<file path="src/rtl/periodic_timer_ctrl_pkg.sv">
// Shared definitions for the periodic timer controller: FSM state encodings.
package periodic_timer_ctrl_pkg;
    localparam logic [1:0] ST_IDLE = 2'd0;
    localparam logic [1:0] ST_LOAD = 2'd1;
    localparam logic [1:0] ST_RUN  = 2'd2;

    typedef enum logic [1:0] {
        IDLE = ST_IDLE,
        LOAD = ST_LOAD,
        RUN  = ST_RUN
    } state_t;
endpackage

</file>
<file path="src/rtl/periodic_timer_ctrl_if.sv">
// Control/status bundle between the register block (master) and the timer (slave).
interface periodic_timer_ctrl_if #(
    parameter int BITS          = 16,
    parameter int PRESCALE_BITS = 8
);
    logic [BITS-1:0]          cfg_period;
    logic [PRESCALE_BITS-1:0] cfg_prescale;
    logic                     cfg_oneshot;
    logic                     start;
    logic                     stop;
    logic                     irq_ack;
    logic                     busy;
    logic                     tick;
    logic                     irq;
    logic [BITS-1:0]          remaining;

    modport master (
        output cfg_period, cfg_prescale, cfg_oneshot, start, stop, irq_ack,
        input  busy, tick, irq, remaining
    );

    modport slave (
        input  cfg_period, cfg_prescale, cfg_oneshot, start, stop, irq_ack,
        output busy, tick, irq, remaining
    );
endinterface

</file>
<file path="src/rtl/periodic_timer_ctrl_binary_upcounter.sv">
// Loadable binary up-counter; ovf flags the all-ones value (next increment wraps).
module binary_upcounter #(
    parameter int BITS = 16
) (
    input  logic            clk,
    input  logic            rst,
    input  logic            load,
    input  logic            ena,
    input  logic [BITS-1:0] value,
    output logic [BITS-1:0] count,
    output logic            ovf
);
    always_ff @(posedge clk or negedge rst) begin
        if (!rst)
            count <= '0;
        else if (load)
            count <= value;
        else if (ena)
            count <= count + 1'b1;
    end

    assign ovf = &count;
endmodule

</file>
<file path="src/rtl/periodic_timer_ctrl.sv">
// Timer controller: sequences a prescaler and a period counter, emits tick and sticky irq.
module periodic_timer_ctrl
    import periodic_timer_ctrl_pkg::*;
#(
    parameter int BITS          = 16,
    parameter int PRESCALE_BITS = 8
) (
    input  logic                  clk,
    input  logic                  rst,
    periodic_timer_ctrl_if.slave  bus
);
    state_t                   state, state_nxt;
    logic [BITS-1:0]          period_sh;
    logic [PRESCALE_BITS-1:0] prescale_sh;
    logic                     oneshot_sh;
    logic [PRESCALE_BITS-1:0] presc_cnt;
    logic [BITS-1:0]          period_cnt;
    logic                     presc_ovf, period_ovf;
    logic                     presc_load, presc_ena, period_load, period_ena;
    logic                     start_ok, run_go, terminal;
    logic                     tick_q, irq_q;

    // stop beats start beats terminal: counting only advances on an undisturbed RUN cycle
    assign start_ok = bus.start & ~bus.stop;
    assign run_go   = (state == RUN) & ~bus.start & ~bus.stop;
    assign terminal = run_go & presc_ovf & period_ovf;

    assign presc_load  = (state == LOAD) | (run_go & presc_ovf);
    assign presc_ena   = run_go;
    assign period_load = (state == LOAD) | (terminal & ~oneshot_sh);
    // one-shot expiry freezes the period counter so remaining holds 0 in IDLE
    assign period_ena  = run_go & presc_ovf & ~(period_ovf & oneshot_sh);

    binary_upcounter #(.BITS(PRESCALE_BITS)) u_presc (
        .clk   (clk),
        .rst   (rst),
        .load  (presc_load),
        .ena   (presc_ena),
        .value (~prescale_sh),
        .count (presc_cnt),
        .ovf   (presc_ovf)
    );

    binary_upcounter #(.BITS(BITS)) u_period (
        .clk   (clk),
        .rst   (rst),
        .load  (period_load),
        .ena   (period_ena),
        .value (~period_sh),
        .count (period_cnt),
        .ovf   (period_ovf)
    );

    always_comb begin
        state_nxt = state;
        case (state)
            IDLE: if (start_ok) state_nxt = LOAD;
            LOAD: begin
                if (bus.stop)        state_nxt = IDLE;
                else if (!bus.start) state_nxt = RUN;
            end
            RUN: begin
                if (bus.stop)                    state_nxt = IDLE;
                else if (bus.start)              state_nxt = LOAD;
                else if (terminal && oneshot_sh) state_nxt = IDLE;
            end
            default: state_nxt = IDLE;
        endcase
    end

    always_ff @(posedge clk or negedge rst) begin
        if (!rst) begin
            state       <= IDLE;
            period_sh   <= '0;
            prescale_sh <= '0;
            oneshot_sh  <= 1'b0;
            tick_q      <= 1'b0;
            irq_q       <= 1'b0;
        end else begin
            state  <= state_nxt;
            tick_q <= terminal;
            irq_q  <= tick_q | (irq_q & ~bus.irq_ack);
            if (start_ok) begin
                period_sh   <= bus.cfg_period;
                prescale_sh <= bus.cfg_prescale;
                oneshot_sh  <= bus.cfg_oneshot;
            end
        end
    end

    assign bus.busy      = (state != IDLE);
    assign bus.tick      = tick_q;
    assign bus.irq       = irq_q;
    assign bus.remaining = ~period_cnt;
endmodule

</file>
<file path="src/flat_wrapper.sv">
// flat-port wrapper written by rule: the top's interface ports become plain ports
module periodic_timer_ctrl_flat import periodic_timer_ctrl_pkg::*;
#(
    parameter int BITS          = 16,
    parameter int PRESCALE_BITS = 8
)
  (clk, rst, bus_cfg_period, bus_cfg_prescale, bus_cfg_oneshot, bus_start, bus_stop, bus_irq_ack, bus_busy, bus_tick, bus_irq, bus_remaining);
  periodic_timer_ctrl_if #(.BITS(BITS), .PRESCALE_BITS(PRESCALE_BITS)) bus_i ();
  input  logic clk;
  input  logic rst;
  input wire logic [$bits(bus_i.cfg_period)-1:0] bus_cfg_period;
  input wire logic [$bits(bus_i.cfg_prescale)-1:0] bus_cfg_prescale;
  input wire logic [$bits(bus_i.cfg_oneshot)-1:0] bus_cfg_oneshot;
  input wire logic [$bits(bus_i.start)-1:0] bus_start;
  input wire logic [$bits(bus_i.stop)-1:0] bus_stop;
  input wire logic [$bits(bus_i.irq_ack)-1:0] bus_irq_ack;
  output wire logic [$bits(bus_i.busy)-1:0] bus_busy;
  output wire logic [$bits(bus_i.tick)-1:0] bus_tick;
  output wire logic [$bits(bus_i.irq)-1:0] bus_irq;
  output wire logic [$bits(bus_i.remaining)-1:0] bus_remaining;
  assign bus_i.cfg_period = bus_cfg_period;
  assign bus_i.cfg_prescale = bus_cfg_prescale;
  assign bus_i.cfg_oneshot = bus_cfg_oneshot;
  assign bus_i.start = bus_start;
  assign bus_i.stop = bus_stop;
  assign bus_i.irq_ack = bus_irq_ack;
  assign bus_busy = bus_i.busy;
  assign bus_tick = bus_i.tick;
  assign bus_irq = bus_i.irq;
  assign bus_remaining = bus_i.remaining;
  periodic_timer_ctrl #(.BITS(BITS), .PRESCALE_BITS(PRESCALE_BITS)) u_core (.clk(clk), .rst(rst), .bus(bus_i));
endmodule
</file>
<file path="config.mk">
export PLATFORM = asap7
export DESIGN_NAME = periodic_timer_ctrl_flat
export DESIGN_NICKNAME = d
export VERILOG_FILES = /design/src/rtl/periodic_timer_ctrl_pkg.sv /design/src/rtl/periodic_timer_ctrl_if.sv /design/src/rtl/periodic_timer_ctrl_binary_upcounter.sv /design/src/rtl/periodic_timer_ctrl.sv /design/src/flat_wrapper.sv
export SDC_FILE = /design/constraint.sdc
export NUM_CORES = 1
export LEC_CHECK = 0
export BUFFER_PORTS_ARGS = -buffer_cell BUFx2_ASAP7_75t_R
export CELL_PAD_IN_SITES_DETAIL_PLACEMENT = 2
export CELL_PAD_IN_SITES_GLOBAL_PLACEMENT = 2
export CORE_ASPECT_RATIO = 0.75
export CORE_MARGIN = 1
export CORE_UTILIZATION = 41
export CORNER = WC
export CTS_CLUSTER_DIAMETER = 5
export DETAILED_ROUTE_END_ITERATION = 16
export PLACE_DENSITY = 0.84
export SLEW_MARGIN = 25
export SYNTH_ARGS = -nofsm -noshare
export SYNTH_HDL_FRONTEND = slang
export SYNTH_SLANG_ARGS = --single-unit
</file>
<file path="constraint.sdc">
# times in ps, capacitances in fF
create_clock -name clk -period 775 [get_ports clk]
set_input_delay 0 -clock clk [delete_from_list [all_inputs] [get_ports clk]]
set_output_delay 0 -clock clk [all_outputs]
set_load 5 [all_outputs]
</file>
======== After elaboration in Yosys (flattened, before gate mapping) ========
Cells that the tools add are included.
cells by class
  bitwise gates (word level) .............. 20
  reduce and logical (&&, ||, !) cells .... 8
  equality and inequality tests ........... 5
  add/subtract/negate cells ............... 2
  mux-type cells .......................... 11
operators by type and width
  operator                                                                  count
  16-bit two-way mux                                                        2
  16-bit NOT                                                                2
  16-bit by 1-bit adder with 16-bit output (second input constant)          1
  8-bit two-way mux                                                         2
  16-bit AND reduction                                                      1
  2-bit two-way mux                                                         6
  1-bit bitwise AND                                                         9
  8-bit by 1-bit adder with 8-bit output (second input constant)            1
  8-bit NOT                                                                 1
  8-bit AND reduction                                                       1
  2-bit one-hot mux with 3 select lines                                     1
  2-bit nonzero test                                                        3
  1-bit NOT                                                                 5
  4-bit inequality test (second input constant)                             1
  3-bit inequality test (second input constant)                             1
  1-bit OR                                                                  3
  3-bit AND reduction                                                       1
  2-bit by 1-bit == test with 1-bit output (second input constant)          1
  2-bit == test (second input constant)                                     1
  2-bit logical NOT                                                         1
  2-bit by 1-bit inequality test with 1-bit output (second input constant)  1
  1-bit logical AND                                                         1
word-level totals
  word-level logic and storage cells ...... 54
  output and inout bits ................... 19
  input port bits ......................... 30
  register bits ........................... 53

======== Logic depth before layout (Yosys ltp) ========
Gate-level depths: netlist of run 1.
  depth after elaboration ................. 10
  mapped depth ............................ 9
  mapped depth without buffers ............ 6

======== By module ========
A second synthesis of run 1 with hierarchy kept.
second synthesis, totals
  cells, all modules ...................... 318
  area, all modules ....................... 42.209 um^2
by module, submodules not included
  module                               cells each  times used  area each (um^2)  seq. area each (um^2)
  periodic_timer_ctrl                  151         1           19.873            10.993
  binary_upcounter at u_core.u_period  114         1           15.294            6.065
  binary_upcounter at u_core.u_presc   53          1           7.042             3.033

======== Worst setup path after synthesis of run 1 ========
OpenSTA, ideal clock, no wires.
  kind .................................... register to register
  start point ............................. register u_core.u_period.count[3]
  end point ............................... register u_core.u_period.count[8]
  stages on the path, launching flop included .. 8
  path buffers ............................ 1
  slack ................................... 194.0 ps
  clock period less this slack ............ 581.0 ps
  data arrival time ....................... 546.7 ps
  data required time ...................... 740.6 ps
  library setup time ...................... 34.4 ps
  cell sequence ........................... DFFASRHQNx1 > OR5x1 > OR3x1 > OR5x1 > NAND2x1 > BUFx3 > AO22x1 > AO22x2
between the ends
  longest elaborated chain between the ends .. 5
  elaborated cells on any way between the ends .. 11
  those cells by class .................... add/sub (1); mux (2); bitwise (6); reduce/logical (2)
ends and longest elaborated chain
  item                                                                              RTL line                                    text
  start: declaration                                                                periodic_timer_ctrl_binary_upcounter.sv:10  output logic [BITS-1:0] count,
  start signal: assignment                                                          periodic_timer_ctrl_binary_upcounter.sv:17  count <= value;
  start signal: assignment                                                          periodic_timer_ctrl_binary_upcounter.sv:19  count <= count + 1'b1;
  branches (longest 5 deep; another with 16-bit by 1-bit adder with 16-bit output)  n/a
Several ways; the timed one is not identified. The select of a mux whose other input is x is not followed.
A chain may end at the register's enable or synchronous reset.

======== Final worst setup path of run 1 ========
  start point ............................. register u_core.u_period.count[0]
  end point ............................... register u_core.u_period.count[7]
Same word-level chain as after synthesis.

==> results of run 1 <==
==> tightest hold or removal path, delay by kind of cell <==
family	cells	cell delay, ps
AOI/OAI and AO/OA	1	29
buffers and inverters	4	103
==> per-layer routing <==
layer,part of all wire,GRT usage,wire length (um)
M7,0,0,0
M6,0,0,0
M2,0.39,0.3060,537
M5,0.024,0.02729,33
M4,0.12,0.03728,171
M3,0.46,0.2308,638
==> registers in the layout, indices dropped and copies added (netlist names) <==
| name | count |
|---|---|
| u_core.oneshot_sh | 1 |
| u_core.u_presc.count | 8 |
| u_core.bus.irq | 1 |
| u_core.state | 2 |
| u_core.prescale_sh | 8 |
| u_core.bus.tick | 1 |
| u_core.u_period.count | 16 |
| u_core.period_sh | 16 |
==> per-stage QoR <==
| step | std cells | hold WS (ps) |
|---|---|---|
| final | 523 | 7.412 |
| after global routing | 523 | 6.634 |
| after CTS | 523 | 2.543 |
| after detailed placement | 427 | 5.695 |
| after global placement | 425 | 17.52 |
| after floorplan | 326 | -28.25 |
==> cells in the final DEF, fill, tap and decap left out, types with 2 or more instances in the layout <==
cell type | netlist | routed
INVx1 | 21 | 21
NAND2x1 | 8 | 8
OR2x2 | 11 | 11
OR3x1 | 11 | 11
XOR2x2 | 3 | 3
AO22x2 | 6 | 6
AO32x1 | 2 | 2
OA21x2 | 6 | 6
OA211x2 | 3 | 3
BUFx10 | 0 | 2
BUFx4 | 0 | 5
AO22x1 | 4 | 4
TIEHIx1 | 1 | 53
OR5x1 | 2 | 2
AO21x1 | 50 | 50
AND3x1 | 8 | 8
AND4x1 | 3 | 3
AND2x2 | 9 | 9
AOI21x1 | 4 | 4
DFFASRHQNx1 | 53 | 53
AOI22x1 | 4 | 4
OAI21x1 | 6 | 6
OR4x1 | 8 | 8
NOR2x1 | 33 | 33
BUFx2 | 12 | 140
==> area by class of cell <==
type / count / share of cell area
flip-flops and latches: 53 / 0.3647
multi-input cells: 184 / 0.3277
repair buffers: 142 / 0.1927
tie cells: 53 / 0.04209
well taps: 62 / 0.03282
inverters: 21 / 0.01668
clock inverters: 3 / 0.01403
clock buffers: 5 / 0.009264
==> power by group through the flow <==
| stage | Sequential, W | Combinational, W | Clock [W] |
|---|---|---|---|
| floorplan | 0.0000923 | 0.0000336 | 0 |
| global placement | 0.0000835 | 0.0000563 | 0 |
| detailed placement | 0.0000843 | 0.0000575 | 0 |
| CTS | 0.0000827 | 0.0000657 | 0.0000362 |
| global route | 0.0000855 | 0.0000720 | 0.0000386 |
| finish | 0.0000845 | 0.0000691 | 0.0000372 |
==> path summary, 6_finish.rpt <==
| kind | start | end | cells past startpoint |
|---|---|---|---|
| hold / removal | bus_cfg_prescale[0] | u_core.prescale_sh[0] | 5 |
| hold reg to reg | u_core.u_period.count[7] | u_core.u_period.count[7] | 1 |
| setup reg to reg | u_core.u_period.count[0] | u_core.u_period.count[7] | 7 |
| setup / recovery | u_core.u_period.count[0] | u_core.u_period.count[7] | 7 |
| max in group asynchronous | rst | u_core.period_sh[14] | 8 |
| min in group asynchronous | rst | u_core.u_period.count[8] | 6 |
==> cells by family (layout without fill, tap and decap cells) <==
| kind of cell | count (synthesis) | count (layout) | synth area share |
|---|---|---|---|
| XOR/XNOR | 4 | 4 | 0.01594 |
| AO/OA/AOI/OAI | 86 | 86 | 0.2210 |
| flip-flops | 53 | 53 | 0.4993 |
| AND/OR/NAND/NOR | 94 | 94 | 0.2116 |
| buffers and inverters | 36 | 171 | 0.05109 |
| other | 1 | 53 | 0.001087 |
==> flow_summary.ini, run 1 <==
[min_path]
hold_path_class = in2reg

[worst_setup_path]
cpLargestDelayFamily = simple AND/OR/NAND/NOR gates
critical_path_buf_inv_count = 1
critPathArrivalTime_ps = 713
slowest_delay_ps = 132
cp-start-kind = flop
end_kind = flop
worstPathRequired_ps = 838
crit_chain = OR3x1 > OR3x1 > OR5x1 > BUFx2 > AND2x2 > OA211x2 > AOI21x1
critPathMaxFanout = 14
slowest_stage = DFFASRHQNx1
r2r_slack_ps = 125
cpMostUsedCell = OR3x1
crit_type = reg2reg

[global_routing]
grt_pass1_vias = 3516
grt_max_degree = 27
grt_overflow = 0
grt_usage = 0.1229
grt_pass1_wl_mm = 2.143

[route]
drc = 0
drtIter0Drc = 124
vias = 3641
wire_per_inst_um = 2.639
drt_first_pass_iters = 6
wirelength_mm = 1.380
postRouteAntennaNets = 0
via_per_inst = 6.962

[sta]
slew_viol_final = 0
rsz0062_at_grt = false
slew_headroom = 0.3237
finalSetupViolations = 0
min_period_ps = 650.3
finalClockSkew_ps = 8.804
fmax_mhz = 1538
fin_crit_sh = 0.8391
setup_slack_ps = 124.7
hold_violations = 0
tns_ps = 0
tightest_slew_ps = 216.4

[finish]
design_area_um2 = 55.08
fillerInstances = 683
diodes = 0
nets = 490
drive_gt1_frac = 0.4121
area_growth_pct = 36.88
multiInputGateArea_um2 = 18.05
finish.utilization = 0.5776
seq_area_um2 = 20.09

[flow_run]
maxCapViolations = 0

[clock_tree]
numClockSinks = 53
clkTransAtPathRegs_ps = 55
clockBufferDepth = 2
cts_hold_buf = 88
cts_resized = 0
cts_tree = done
root_buffer = BUFx4
cts_max_level = 2
clkLatencyLatePin_ps = 92
numCtsBuffers = 5
postCtsSetupBuffers = 0

[synth]
ys.flop_type = DFFASRHQNx1
ys_seq_elements = 53
synthesis.area_um2 = 40.24
synth_cells = 274
yosysUniqueCellTypes = 27
ys_seq_area_frac = 0.4993
ys_warn_count = 1
avgSynthCellArea_um2 = 0.1469
synth_top_area_cell = DFFASRHQNx1
async_flop_share = 1.000
synth.most_common_cell = DFFASRHQNx1
synth_common_cells = 53 x DFFASRHQNx1, 50 x AO21x1, 33 x NOR2x1, 21 x INVx1, 12 x BUFx2
synth_top_area_share = 0.4993
synth.area.top_cells = DFFASRHQNx1 50%, AO21x1 11%, NOR2x1 7.2%

[pwr]
p_int_w = 0.0001120
power_w = 0.0001909
clock_power_share = 0.195
combPwrFrac = 0.362
leakage_nw = 509.2
p_switching_w = 0.00007836
seqPwrFrac = 0.443
ir_worst_vdd_mv = 0.8874
p_per_area_mw_per_mm2 = 3465
p_sw_frac = 0.4105

[placement]
dp_hpwl_um = 690.8
place_area_um2 = 47.39
dp_worst_setup_slack_ps = 160.5
gp_congestion = 0.5644
port_buffers = 48

[floorplanning]
core_area_um2 = 95.37
dieArea_um2 = 142.2
die_x_um = 13.44
initial_core_util = 0.4220
fp.dieH_um = 10.58
num_io_pins = 49
num_rows = 31

[outcome]
status = completed
Power figures use the tool's default switching activity.
==> run 2, diff against run 1 <==
--- a/config.mk
+++ b/config.mk
@@ -10,11 +10,11 @@
 export CELL_PAD_IN_SITES_GLOBAL_PLACEMENT = 2
 export CORE_ASPECT_RATIO = 0.75
 export CORE_MARGIN = 1
-export CORE_UTILIZATION = 41
+export CORE_UTILIZATION = 38
 export CORNER = WC
 export CTS_CLUSTER_DIAMETER = 5
 export DETAILED_ROUTE_END_ITERATION = 16
-export PLACE_DENSITY = 0.84
+export PLACE_DENSITY = 0.78
 export SLEW_MARGIN = 25
 export SYNTH_ARGS = -nofsm -noshare
 export SYNTH_HDL_FRONTEND = slang
==> constraint.sdc (replaced) <==
# times in ps, capacitances in fF
create_clock -name clk -period 600 [get_ports clk]
set_input_delay 0 -clock clk [delete_from_list [all_inputs] [get_ports clk]]
set_output_delay 0 -clock clk [all_outputs]
set_load 5 [all_outputs]
==> flow_summary.ini, run 2 (synthesis results as in run 1) <==
[pwr]
p_sw_frac = 0.3895
combPwrFrac = 0.411
p_per_area_mw_per_mm2 = 4397
p_int_w = 0.0001473
leakage_nw = 511.9
seqPwrFrac = 0.420
clock_power_share = 0.170
ir_worst_vdd_mv = 1.117
power_w = 0.0002422
p_switching_w = 0.00009432

[sta]
finalSetupViolations = 0
tightest_slew_ps = 196.7
fmax_mhz = 1727
tns_ps = 0
holdWs_ps = 8.145
fin_crit_sh = 0.9651
finalClockSkew_ps = 6.908
slew_viol_final = 0
slew_headroom = 0.3852
hold_violations = 0
rsz0062_at_grt = false
min_period_ps = 579.1

[clock_tree]
clkLatencyLatePin_ps = 88
cts_max_level = 2
root_buffer = BUFx4
postCtsSetupBuffers = 0
numClockSinks = 53
cts_resized = 0
numCtsBuffers = 5
cts_tree = done
clockBufferDepth = 2
clkTransAtPathRegs_ps = 47

[route]
drc = 0
drtIter0Drc = 52
wl_m2_um = 512
vias = 3539
drt_first_pass_iters = 3
via_per_inst = 6.627
wl_m4_um = 141
wirelength_mm = 1.237
dr_wl_m3_um = 558
wire_per_inst_um = 2.316
postRouteAntennaNets = 0

[finish]
final_cell_mix = 151 x BUFx2, 53 x DFFASRHQNx1, 53 x TIEHIx1, 50 x AO21x1, 33 x NOR2x1
final_common_cell = BUFx2
stdcell_count = 534
biggestRegsByFlops = u_core.period_sh: 16 flops, u_core.u_period.count: 16 flops
fillerInstances = 736
drive_gt1_frac = 0.4234
nets = 500
diodes = 0
area_growth_pct = 36.85

[placement]
dp.cells = 441
port_buffers = 48
gp_congestion = 0.5387
dp_hpwl_um = 695.3

[flow_run]
maxCapViolations = 0

[worst_setup_path]
critPathMaxFanout = 11
end_kind = flop
cp-start-kind = flop
critPathArrivalTime_ps = 641
crit_type = reg2reg
worstPathRequired_ps = 661

[global_routing]
grt_pass1_wl_mm = 1.931
grt_max_degree = 33
grt_pass1_vias = 3401
grt_usage = 0.1014
grt_overflow = 0

[floorplanning]
core_area_um2 = 102.2
num_rows = 32
die_x_um = 13.88
fp.dieH_um = 10.91
num_io_pins = 49
dieArea_um2 = 151.5
initial_core_util = 0.3938

[outcome]
status = completed

[min_path]
hold_path_class = in2async
==> run 2: changes by cell type in the layout (fill, tap and decap cells not counted) <==
cell,before,now
BUFx2,140,151
CKINVDCx6p67,1,0
INVx5,1,0
BUFx10,2,0
INVx3,0,1
BUFx5,0,1
CKINVDCx5p33,1,0
INVx6,0,1
==> run 2: worst max-delay path, cell delays in order (launching register included) <==
cell         delay [ps]
DFFASRHQNx1         103
OR5x1                97
OR3x1                74
OR5x1                92
NAND2x1              35
BUFx2                69
OR4x1                41
OA211x2              40
==> run 2: cell type report <==
class                   count  area, um^2  share of cell area
tie cells                  53       2.318             0.04210
clock buffers               5      0.5103            0.009267
well taps                  64       1.866             0.03389
repair buffers            152       11.12              0.2020
inverters                  21      0.9185             0.01668
multi-input cells         184       18.05              0.3278
clock inverters             2      0.1895            0.003442
flip-flops and latches     53       20.09              0.3648
==> run 2: routing by layer <==
metal  global-route usage  part of all wire  vias up
M1                      -                 -     1280
M2                 0.2606              0.41     1971
M3                 0.1891              0.45      265
M4                0.02725              0.11       23
M5                0.02130             0.019        0
M6                      0                 0        0
M7                      0                 0        -
==> run 2: through the flow <==
step                area [um^2]  utilization  worst slack, ps
finish                    55.07       0.5390            20.92
global route              55.07       0.5390            4.375
floorplan                 42.52            -            18.95
detailed placement        48.10       0.4707            36.81
global placement          48.10       0.4707            50.20
CTS                       55.07       0.5390            28.89
==> run 2: path summary, 6_finish.rpt <==
check	start	to	slack, ps	cells past startpoint
max	u_core.u_period.count[6]	u_core.u_period.count[14]	21	7
min	rst	u_core.prescale_sh[5]	8	4
max reg2reg	u_core.u_period.count[6]	u_core.u_period.count[14]	21	7
min reg2reg	u_core.u_period.count[15]	u_core.u_period.count[15]	100	1
max in group asynchronous	rst	u_core.u_period.count[7]	530	4
min in group clk	bus_start	u_core.state[1]	13	5
==> run 2: power by group through the flow <==
stage	sequential, W	combinational [W]	clock [W]
finish	0.000102	0.0000995	0.0000411
detailed placement	0.000103	0.0000863	0
global placement	0.000103	0.0000855	0
CTS	0.000101	0.0000966	0.0000411
global route	0.000103	0.000104	0.0000434
floorplan	0.000119	0.0000433	0
==> run 2: what timing repair did <==
action                                  4_1_cts  5_1_grt
endpoints found under the setup margin        0        0
endpoints found under the hold margin        51        0
hold buffers                                 86        0
==> run 3, diff against run 2 <==
--- a/config.mk
+++ b/config.mk
@@ -5,16 +5,16 @@
 export SDC_FILE = /design/constraint.sdc
 export NUM_CORES = 1
 export LEC_CHECK = 0
-export BUFFER_PORTS_ARGS = -buffer_cell BUFx2_ASAP7_75t_R
 export CELL_PAD_IN_SITES_DETAIL_PLACEMENT = 2
 export CELL_PAD_IN_SITES_GLOBAL_PLACEMENT = 2
 export CORE_ASPECT_RATIO = 0.75
 export CORE_MARGIN = 1
-export CORE_UTILIZATION = 38
+export CORE_UTILIZATION = 42
 export CORNER = WC
 export CTS_CLUSTER_DIAMETER = 5
 export DETAILED_ROUTE_END_ITERATION = 16
-export PLACE_DENSITY = 0.78
+export DONT_BUFFER_PORTS = 1
+export PLACE_DENSITY = 0.79
 export SLEW_MARGIN = 25
 export SYNTH_ARGS = -nofsm -noshare
 export SYNTH_HDL_FRONTEND = slang
==> flow_summary.ini, run 3 (synthesis results as in run 1) <==
[floorplanning]
num_rows = 31
core_area_um2 = 94.01
num_io_pins = 49
dieArea_um2 = 139.4
initial_core_util = 0.4280
fp.dieH_um = 10.48
die_x_um = 13.30

[worst_setup_path]
endpoint = u_core.u_period.count[7]
critPathArrivalTime_ps = 648
worstPathRequired_ps = 659
end_kind = flop
cp-start-kind = flop
crit_type = reg2reg
worst-r2r-cell-count = 6
startpoint = u_core.u_period.count[6]
r2r-end = u_core.u_period.count[7]
r2r_slack_ps = 11
r2r-start = u_core.u_period.count[6]
critPathMaxFanout = 14

[sta]
tightest_slew_ps = 172.6
finalClockSkew_ps = 7.983
hold_violations = 0
fmax_mhz = 1699
slew_viol_final = 0
setup_slack_ps = 11.33
finalSetupViolations = 0
fin_crit_sh = 0.9811
rsz0062_at_grt = false
min_period_ps = 588.7
tns_ps = 0
slew_headroom = 0.4608

[finish]
finish.utilization = 0.5777
final_common_cell = BUFx2
nets = 487
drive_gt1_frac = 0.4114
final_cell_mix = 136 x BUFx2, 53 x DFFASRHQNx1, 53 x TIEHIx1, 50 x AO21x1, 33 x NOR2x1
diodes = 0
biggestRegsByFlops = u_core.period_sh: 16 flops, u_core.u_period.count: 16 flops
area_growth_pct = 34.96
fillerInstances = 689

[route]
vias = 3748
via_per_inst = 7.222
wirelength_mm = 1.528
drt_first_pass_iters = 4
wire_per_inst_um = 2.944
drtIter0Drc = 99
postRouteAntennaNets = 0
drc = 0

[clock_tree]
root_buffer = BUFx4
clockBufferDepth = 2
postCtsSetupBuffers = 0
numCtsBuffers = 5
cts_max_level = 2
clkLatencyLatePin_ps = 89
cts_tree = done
clkTransAtPathRegs_ps = 49
numClockSinks = 53

[outcome]
status = completed

[global_routing]
grt_pass1_wl_mm = 2.033
grt_pass1_vias = 3327
grt_usage = 0.1173
grt_overflow = 0
grt_max_degree = 54

[pwr]
ir_worst_vdd_mv = 2.109
p_per_area_mw_per_mm2 = 4473
leakage_nw = 504.2

[flow_run]
maxCapViolations = 0

[min_path]
hold_path_class = in2async

[placement]
dp_worst_setup_slack_ps = 36.00
port_buffers = 0
gp_congestion = 0.5628
dp_hpwl_um = 669.5
-- run 3: where the power goes --
| group | total, W | switching [W] | internal [W] |
|---|---|---|---|
| sequential | 0.000102 | 0.0000134 | 0.0000880 |
| clock | 0.0000420 | 0.0000284 | 0.0000135 |
| combinational | 0.0000994 | 0.0000576 | 0.0000415 |
| total | 0.000243 | 0.0000995 | 0.000143 |
-- run 3: worst min path at each step --
| stage | startpoint | endpoint | slack (ps) | cells after the start |
|---|---|---|---|---|
| 2_1_floorplan | rst | u_core.bus.irq | -28 | 0 |
| 3_3_place_gp | rst | u_core.u_period.count[10] | -26 | 0 |
| 3_5_place_dp | rst | u_core.u_period.count[9] | -26 | 0 |
| 4_1_cts | bus_cfg_period[4] | u_core.period_sh[4] | -36 | 3 |
| 5_1_grt | bus_cfg_period[10] | u_core.period_sh[10] | 12 | 5 |
| 6_report | rst | u_core.u_period.count[6] | 11 | 5 |
-- run 3: timing repair --
action | 4_1_cts | 5_1_grt
setup endpoints to repair | 0 | 5
hold buffers | 102 | 12
hold endpoints to repair | 82 | 6
-- run 3: final cells by class --
cell class | instances | area, um^2 | share of cell area
inverter | 21 | 0.9185 | 0.01691
sequential | 53 | 20.09 | 0.3699
timing repair buffer | 139 | 10.35 | 0.1906
tie | 53 | 2.318 | 0.04268
tap | 62 | 1.808 | 0.03329
clock buffer | 5 | 0.5103 | 0.009396
multi-input combinational | 184 | 18.12 | 0.3337
clock inverter | 2 | 0.1895 | 0.003490
-- run 3: metal layers --
layer  routed length (um)  part of all wire  vias to the layer above  global-route usage
M6                      0                 0                        0                   0
M2                    574              0.38                     2097              0.2971
M3                    713              0.47                      362              0.2246
M7                      0                 0                        -                   0
M1                      -                 -                     1254                   -
M4                    205              0.13                       33             0.03295
M5                     35             0.023                        2             0.01981
-- run 3: through the flow --
step / instances / total power, W / hold slack (ps) / area (um^2)
after CTS: 507 / 0.0002310 / -35.96 / 53.36
after detailed placement: 398 / 0.0001792 / -26.41 / 45.02
after global placement: 398 / 0.0001777 / -26.37 / 45.02
after floorplan: 326 / 0.0001625 / -28.25 / 42.52
after global routing: 519 / 0.0002479 / 12.07 / 54.31
final: 519 / 0.0002429 / 11.21 / 54.31
-- run 3: worst max-delay path: stages (launching register included) --
cell	delay, ps
DFFASRHQNx1	109
OR5x1	99
OR3x1	60
OR5x2	119
AND2x2	78
OA211x2	70
AOI21x1	21
